$ cat config.mk
export PLATFORM = asap7
export DESIGN_NAME = sobel_mag_scheduler
export DESIGN_NICKNAME = d
export VERILOG_FILES = /design/src/rtl/sobel_mag_pkg.sv /design/src/rtl/sobel_sq_sum.sv /design/src/rtl/squareroot_AHSQR_k12.sv /design/src/rtl/sobel_mag_scheduler.sv
export SDC_FILE = /design/constraint.sdc
export NUM_CORES = 1
export LEC_CHECK = 0
export ABC_AREA = 0
export BUFFER_PORTS_ARGS = -buffer_cell BUFx2_ASAP7_75t_R
export CAP_MARGIN = 20
export CORE_MARGIN = 2
export CORE_UTILIZATION = 35
export CORNER = BC
export DETAILED_ROUTE_END_ITERATION = 6
export PLACE_DENSITY_LB_ADDON = 0.05
export SLEW_MARGIN = 40
export SYNTH_ARGS = -nofsm -noshare
export SYNTH_HDL_FRONTEND = slang
export SYNTH_SLANG_ARGS = --single-unit
$ cat constraint.sdc
# times in ps, capacitances in fF
create_clock -name clk -period 1112 [get_ports clk]
set_input_delay 111.2 -clock clk [delete_from_list [all_inputs] [get_ports clk]]
set_output_delay 111.2 -clock clk [all_outputs]
set_load 1 [all_outputs]
$ cat src/rtl/sobel_mag_pkg.sv
// rtl/sobel_mag_pkg.sv - shared widths, saturation constant and scheduler states
package sobel_mag_pkg;

  localparam int DW = 8;
  localparam int RW = 2 * DW;
  localparam logic [RW-1:0] SAT_MAX = 16'hFFFF;

  typedef enum logic [2:0] {
    ST_IDLE = 3'd0,
    ST_SQX  = 3'd1,
    ST_SQY  = 3'd2,
    ST_ROOT = 3'd3,
    ST_DONE = 3'd4
  } state_t;

endpackage

$ cat src/rtl/sobel_sq_sum.sv
// rtl/sobel_sq_sum.sv - shared 8x8 squarer, accumulator and saturating sum register
module sobel_sq_sum
  import sobel_mag_pkg::*;
(
  input  logic          clk,
  input  logic          rst,
  input  logic          sq_x_en,
  input  logic          sq_y_en,
  input  logic [DW-1:0] gx,
  input  logic [DW-1:0] gy,
  output logic [RW-1:0] r_reg,
  output logic          sat
);

  logic [DW-1:0] op;
  logic [RW-1:0] prod;
  logic [RW:0]   sum;
  logic [RW-1:0] acc_d, acc_q;
  logic [RW-1:0] r_d, r_q;

  assign op    = sq_y_en ? gy : gx;
  assign prod  = op * op;
  assign sum   = {1'b0, acc_q} + {1'b0, prod};
  assign sat   = sq_y_en & sum[RW];
  assign r_reg = r_q;

  always_comb begin
    acc_d = acc_q;
    r_d   = r_q;
    if (sq_x_en) acc_d = prod;
    if (sq_y_en) r_d = sum[RW] ? SAT_MAX : sum[RW-1:0];
  end

  always_ff @(posedge clk or posedge rst) begin
    if (rst) begin
      acc_q <= '0;
      r_q   <= '0;
    end else begin
      acc_q <= acc_d;
      r_q   <= r_d;
    end
  end

endmodule

$ cat src/rtl/squareroot_AHSQR_k12.sv
// rtl/squareroot_AHSQR_k12.sv - combinational 16-bit to 8-bit square-root unit
module squareroot_AHSQR_k12 (
  input  logic [15:0] R,
  output logic [7:0]  final_op
);

  logic [17:0] rem;
  logic [17:0] trial;
  logic [7:0]  root;

  // Digit-by-digit root: consumes two radicand bits per result bit, MSB first.
  always_comb begin
    rem   = '0;
    trial = '0;
    root  = '0;
    for (int i = 7; i >= 0; i--) begin
      rem   = {rem[15:0], R[2*i +: 2]};
      trial = {8'd0, root, 2'b01};
      if (rem >= trial) begin
        rem  = rem - trial;
        root = {root[6:0], 1'b1};
      end else begin
        root = {root[6:0], 1'b0};
      end
    end
    final_op = root;
  end

endmodule

$ cat src/rtl/sobel_mag_scheduler.sv
// rtl/sobel_mag_scheduler.sv - time-shares one squarer to form sqrt(Gx^2+Gy^2) and an edge bit
module sobel_mag_scheduler
  import sobel_mag_pkg::*;
(
  input  logic          clk,
  input  logic          rst,
  input  logic          in_valid,
  output logic          in_ready,
  input  logic [DW-1:0] in_gx,
  input  logic [DW-1:0] in_gy,
  input  logic [DW-1:0] in_thresh,
  output logic          out_valid,
  input  logic          out_ready,
  output logic [DW-1:0] out_mag,
  output logic          out_edge,
  output logic          busy,
  output logic          sat_flag
);

  state_t        state_d, state_q;
  logic [DW-1:0] gx_d, gx_q, gy_d, gy_q, thresh_d, thresh_q;
  logic [DW-1:0] out_mag_d, out_mag_q;
  logic          out_edge_d, out_edge_q;
  logic          out_valid_d, out_valid_q;
  logic          sat_flag_d, sat_flag_q;
  logic          accept;
  logic [RW-1:0] r_reg;
  logic          sat;
  logic [DW-1:0] root;

  sobel_sq_sum u_sq_sum (
    .clk     (clk),
    .rst     (rst),
    .sq_x_en (state_q == ST_SQX),
    .sq_y_en (state_q == ST_SQY),
    .gx      (gx_q),
    .gy      (gy_q),
    .r_reg   (r_reg),
    .sat     (sat)
  );

  squareroot_AHSQR_k12 u_root (
    .R        (r_reg),
    .final_op (root)
  );

  assign in_ready  = (state_q == ST_IDLE) | ((state_q == ST_DONE) & out_ready);
  assign accept    = in_valid & in_ready;
  assign busy      = (state_q != ST_IDLE);
  assign out_valid = out_valid_q;
  assign out_mag   = out_mag_q;
  assign out_edge  = out_edge_q;
  assign sat_flag  = sat_flag_q;

  always_comb begin
    state_d     = state_q;
    gx_d        = gx_q;
    gy_d        = gy_q;
    thresh_d    = thresh_q;
    out_mag_d   = out_mag_q;
    out_edge_d  = out_edge_q;
    out_valid_d = out_valid_q;
    sat_flag_d  = sat_flag_q | sat;
    // accept can only fire in IDLE or in DONE with the consumer taking the result
    if (accept) begin
      gx_d     = in_gx;
      gy_d     = in_gy;
      thresh_d = in_thresh;
    end
    case (state_q)
      ST_IDLE: if (accept) state_d = ST_SQX;
      ST_SQX:  state_d = ST_SQY;
      ST_SQY:  state_d = ST_ROOT;
      ST_ROOT: begin
        out_mag_d   = root;
        out_edge_d  = (root >= thresh_q);
        out_valid_d = 1'b1;
        state_d     = ST_DONE;
      end
      ST_DONE: begin
        if (out_ready) begin
          out_valid_d = 1'b0;
          state_d     = accept ? ST_SQX : ST_IDLE;
        end
      end
      default: state_d = ST_IDLE;
    endcase
  end

  always_ff @(posedge clk or posedge rst) begin
    if (rst) begin
      state_q     <= ST_IDLE;
      gx_q        <= '0;
      gy_q        <= '0;
      thresh_q    <= '0;
      out_mag_q   <= '0;
      out_edge_q  <= 1'b0;
      out_valid_q <= 1'b0;
      sat_flag_q  <= 1'b0;
    end else begin
      state_q     <= state_d;
      gx_q        <= gx_d;
      gy_q        <= gy_d;
      thresh_q    <= thresh_d;
      out_mag_q   <= out_mag_d;
      out_edge_q  <= out_edge_d;
      out_valid_q <= out_valid_d;
      sat_flag_q  <= sat_flag_d;
    end
  end

endmodule

==> results.py, run 1 <==
metrics = {
    "run_status": {
        "outcome": "completed",
    },
    "setup_path": {
        "worst_setup_path_end_kind": "flop",
        "reg2reg_to": "out_edge",
        "required_ps": 1160,
        "start_kind": "flop",
        "r2r_cells": 33,
        "criticalPathCategory": "flop to flop",
        "cp-endpoint": "out_edge",
        "worst-endpoint-arrival_ps": 1065,
        "crit_start": "u_sq_sum.r_reg[13]",
        "rrSetupSlack_ps": 95,
        "worst_path_max_delay_cell": "DFFASRHQNx1",
        "r2r-start": "u_sq_sum.r_reg[13]",
        "cp_max_fo": 22,
        "slowest_delay_ps": 84,
    },
    "routing": {
        "drtPass1Iterations": 4,
        "vias": 7205,
        "wl_m4_um": 138,
        "wl_m3_um": 1170,
        "drt-vias-per-instance": 7.34,
        "m2_length_um": 863,
        "route.detailed.drc": 0,
        "ant_nets": 0,
        "drt-initial-drc-count": 154,
        "finalWirelength_um": 2210,
        "wl_per_cell_um": 2.25,
    },
    "placed_design": {
        "place_congestion": 0.570,
        "placed_area_um2": 108,
        "dp_hpwl_um": 1720,
        "port_buffers": 40,
    },
    "sta": {
        "period_share": 0.915,
        "rsz0062_at_grt": "no",
        "tightestPinTransition_ps": 130,
        "slew_headroom": 0.593,
        "max_freq_ghz": 0.983,
        "period_needed_ps": 1017,
        "final_max_slew_viol_count": 0,
        "skew_ps": 5.46,
        "setup_viol": 0,
        "setup_tns_ps": 0,
        "finalHoldViolations": 0,
    },
    "grt": {
        "grt_pass1_wl_um": 3540,
        "grt_start_max_net_pins": 70,
        "grt_use_total": 0.0618,
        "grt_pass1_vias": 6714,
        "grt.overflow.total": 0,
    },
    "clocking": {
        "numCtsBuffers": 9,
        "hold_buffers": 0,
        "clock_path_buffers": 2,
        "clkTransAtPathRegs_ps": 18,
        "cts_resized": 0,
        "root_buffer": "BUFx4",
        "cts_tree": "done",
        "cts_sinks": 69,
        "htreeDepth": 3,
        "insertion_delay_ps": 51,
        "postCtsSetupBuffers": 0,
    },
    "floorplan": {
        "num_io_pins": 41,
        "core-area_um2": 285,
        "chipWidth_um": 21.1,
        "dieHeight_um": 21.1,
        "die_area_um2": 444,
        "start_util": 0.359,
        "rows": 62,
    },
    "finish": {
        "final_nets": 911,
        "n_antenna_cell": 0,
        "area_delta_synth_final_pct": 8.10,
        "layout-drive-gt1-share": 0.383,
        "fin_util": 0.388,
        "largest_register_ffs": 16,
        "stdcell_area_um2": 110,
    },
    "logic_synthesis": {
        "postSynth.asyncResetShare": 1.00,
        "ys_ff_latch": 69,
        "yosysSeqAreaShare": 0.256,
        "syn-cell-area_um2": 102,
        "ys.flop_type": "DFFASRHQNx1",
        "ys_types": 47,
        "syn_inst": 769,
        "yosys_warnings": 1,
        "avgSynthCellArea_um2": 0.133,
    },
    "flow_run": {
        "maxCapViolCount": 0,
    },
    "worst_hold_path": {
        "hold_path_class": "flop to flop",
    },
}
-- layout make-up --
type	count	area, um2
tie cells	70	3.06
clock buffers	10	1.09
flip-flops and latches	69	26.2
repair buffers	44	3.73
well taps	124	3.62
clock inverters	5	0.423
fillers	1397	174
multi-input cells	594	69.3
inverters	65	2.99
-- placed cells by master, fill, tap and decap left out, drive strengths merged, types with 7 or more instances in the layout --
master / instances
MAJ: 21
OA21: 64
AOI21: 32
DFFASRHQN: 69
XNOR2: 43
BUF: 54
INV: 70
AO21: 53
OA22: 7
AO211: 7
OA211: 24
OR4: 7
XOR2: 10
FA: 30
AOI221: 9
TIEHI: 70
AO221: 15
NAND2: 79
OR2: 14
NOR2: 18
AND3: 31
OR3: 18
AND2: 61
AOI22: 7
OAI21: 13
-- cells in the mapped netlist, drive strengths merged (14+ instances only) --
cell type / instances / area (um2)
AND2: 61 / 5.45
AND3: 31 / 2.71
AO21: 53 / 4.69
AO221: 15 / 2.20
AOI21: 32 / 3.73
BUF: 40 / 3.66
DFFASRHQN: 69 / 26.2
FA: 30 / 6.12
INV: 65 / 2.96
MAJ: 21 / 2.76
NAND2: 79 / 6.97
NOR2: 18 / 1.57
OA21: 64 / 6.53
OA211: 24 / 2.80
OR2: 14 / 1.22
OR3: 18 / 1.57
XNOR2: 43 / 6.91
-- through the flow --
step / setup slack [ps] / hold slack [ps] / instances
floorplan: 226 / 35.9 / 838
detailed placement: 104 / 38.1 / 964
CTS: 98.9 / 38.2 / 979
finish: 95.1 / 37.9 / 981
global route: 64.5 / 40.9 / 981
global placement: 116 / 37.4 / 964
-- layer usage --
metal / vias to the layer above / part of all wire / global-route usage
M1: 2720 / - / -
M2: 4149 / 0.39 / 0.137
M3: 289 / 0.53 / 0.132
M4: 47 / 0.062 / 0.0157
M5: 0 / 0.019 / 0.0132
M6: 0 / 0 / 0
M7: - / 0 / 0
-- worst min path at each step --
stage	depth (start not counted)	from	slack, ps	endpoint
floorplan	1	sat_flag	36	sat_flag
global placement	1	sat_flag	37	sat_flag
detailed placement	1	sat_flag	38	sat_flag
CTS	1	sat_flag	38	sat_flag
global route	1	u_sq_sum.r_reg[1]	41	u_sq_sum.r_reg[1]
finish	1	sat_flag	38	sat_flag
-- critical path, delay by kind of cell, from the launching register on --
| kind | cells | cell delay (ps) |
|---|---|---|
| AOI/OAI and AO/OA | 13 | 320 |
| xor gates and xnor gates | 5 | 153 |
| adders and majority gates | 3 | 109 |
| buffers and inverters | 3 | 103 |
| DFF | 1 | 84 |
| and+or+nand+nor | 9 | 229 |
-- logic make-up (layout without fill, tap and decap cells) --
group | count (synthesis) | count (layout) | share of synthesized area
flip-flops | 69 | 69 | 0.256
AO/OA/AOI/OAI | 254 | 254 | 0.301
adder cells (fa/ha/maj) | 51 | 51 | 0.0870
other | 1 | 70 | 0.000428
AND/OR/NAND/NOR | 236 | 236 | 0.207
buffers and inverters | 105 | 124 | 0.0648
XOR/XNOR | 53 | 53 | 0.0834
Power of run 1 is not shown: default switching activity piles up to over one toggle a cycle in this logic, so the estimate is an artifact.
==> run 2: changes to the inputs <==
--- a/config.mk
+++ b/config.mk
@@ -13,6 +13,7 @@
 export CORNER = BC
 export DETAILED_ROUTE_END_ITERATION = 6
 export PLACE_DENSITY_LB_ADDON = 0.05
+export REMOVE_ABC_BUFFERS = 1
 export SLEW_MARGIN = 40
 export SYNTH_ARGS = -nofsm -noshare
 export SYNTH_HDL_FRONTEND = slang
==> results.py, run 2 (synthesis gave the netlist of run 1 again) <==
metrics = {
    "routing": {
        "drt-initial-drc-count": 179,
        "vias": 7136,
        "wl_per_cell_um": 2.17,
        "route.detailed.drc": 0,
        "drt-vias-per-instance": 7.25,
        "drtPass1Iterations": 4,
        "ant_nets": 0,
        "finalWirelength_um": 2130,
    },
    "flow_run": {
        "maxCapViolCount": 0,
    },
    "sta": {
        "rsz0062_at_grt": "no",
        "skew_ps": 5.87,
        "tightestPinTransition_ps": 130,
        "max_freq_ghz": 0.990,
        "setup_viol": 0,
        "setup_tns_ps": 0,
        "period_share": 0.908,
        "slew_headroom": 0.593,
        "period_needed_ps": 1010,
        "finalHoldViolations": 0,
        "final_max_slew_viol_count": 0,
    },
    "setup_path": {
        "cp_max_fo": 22,
        "r2r_cells": 33,
        "worst_path_max_delay_cell": "DFFASRHQNx1",
        "worst-endpoint-arrival_ps": 1059,
        "required_ps": 1161,
        "reg2reg_to": "out_edge",
        "cp-endpoint": "out_edge",
        "crit_start": "u_sq_sum.r_reg[14]",
        "r2r-start": "u_sq_sum.r_reg[14]",
        "slowest_delay_ps": 81,
        "worst_setup_path_end_kind": "flop",
        "rrSetupSlack_ps": 102,
        "start_kind": "flop",
        "criticalPathCategory": "flop to flop",
    },
    "finish": {
        "final_cell_mix": "NAND2x1 (78), TIEHIx1 (70), DFFASRHQNx1 (69)",
        "largest_register_ffs": 16,
        "seqCellArea_um2": 26.2,
        "final_nets": 913,
        "layout-drive-gt1-share": 0.384,
        "final_common_cell": "NAND2x1",
        "n_antenna_cell": 0,
        "area_delta_synth_final_pct": 9.31,
        "multi_input_area_um2": 69.3,
        "fillCellCount": 1412,
    },
    "placed_design": {
        "dp_hpwl_um": 1660,
        "place_congestion": 0.561,
        "port_buffers": 40,
    },
    "clocking": {
        "numCtsBuffers": 9,
        "clock_path_buffers": 2,
        "postCtsSetupBuffers": 0,
        "cts_sinks": 69,
        "cts_resized": 0,
        "htreeDepth": 3,
        "cts_tree": "done",
        "clkTransAtPathRegs_ps": 24,
        "hold_buffers": 0,
        "root_buffer": "BUFx4",
        "insertion_delay_ps": 52,
    },
    "floorplan": {
        "start_util": 0.359,
        "dieHeight_um": 21.1,
        "core-area_um2": 285,
        "rows": 62,
        "chipWidth_um": 21.1,
        "num_io_pins": 41,
        "die_area_um2": 444,
    },
    "grt": {
        "grt_pass1_vias": 6685,
        "grt_start_max_net_pins": 70,
        "grt_use_total": 0.0595,
        "grt.overflow.total": 0,
        "grt_pass1_wl_um": 3460,
    },
    "worst_hold_path": {
        "hold_path_class": "flop to flop",
        "min_delay_path_depth": 1,
    },
    "run_status": {
        "outcome": "completed",
    },
}
==> run 2: cell types whose count changed in the layout (fill, tap and decap cells not counted), sizes merged <==
| cell | previous run | this run |
|---|---|---|
| BUF | 54 | 55 |
| INV | 70 | 68 |
| CKINVDC | 0 | 4 |
==> run 2: area by class of cell <==
| cell class | count | area share |
|---|---|---|
| Multi-Input combinational cell | 594 | 0.621 |
| Timing Repair Buffer | 46 | 0.0350 |
| Clock buffer | 9 | 0.00823 |
| Clock inverter | 7 | 0.0150 |
| Tie cell | 70 | 0.0274 |
| Sequential cell | 69 | 0.234 |
| Inverter | 65 | 0.0268 |
| Tap cell | 124 | 0.0324 |
==> run 2: worst min-delay path by stage <==
stage / start / end / slack [ps]
floorplan: sat_flag / sat_flag / 36
global placement: sat_flag / sat_flag / 38
detailed placement: sat_flag / sat_flag / 38
CTS: sat_flag / sat_flag / 39
global route: sat_flag / sat_flag / 40
finish: sat_flag / sat_flag / 39
==> run 2: metal layers <==
metal,GRT usage,part of all wire,routed length (um)
M4,0.0151,0.061,131
M7,0,0,0
M2,0.134,0.40,860
M6,0,0,0
M5,0.00969,0.013,27
M3,0.128,0.52,1110
==> run 2: worst max-delay path: cells and delay by family (launching register included) <==
kind | cells | cell delay [ps]
AO/OA/AOI/OAI | 14 | 333
AND/OR/NAND/NOR | 8 | 206
buffers and inverters | 4 | 132
XOR/XNOR | 4 | 124
adder cells (fa/ha/maj) | 3 | 117
flip-flops | 1 | 81
==> run 2: metrics by stage <==
stage / worst slack, ps / std cells / cell area [um2] / utilization / hold slack, ps
after global placement: 123 / 966 / 108 / 0.380 / 37.8
after detailed placement: 104 / 966 / 108 / 0.381 / 38.4
after floorplan: 170 / 798 / 101 / - / 35.9
final: 102 / 984 / 112 / 0.392 / 38.6
after global routing: 62.3 / 984 / 112 / 0.392 / 39.9
after CTS: 102 / 982 / 111 / 0.390 / 38.8
Power of run 2 is left out for the same reason.
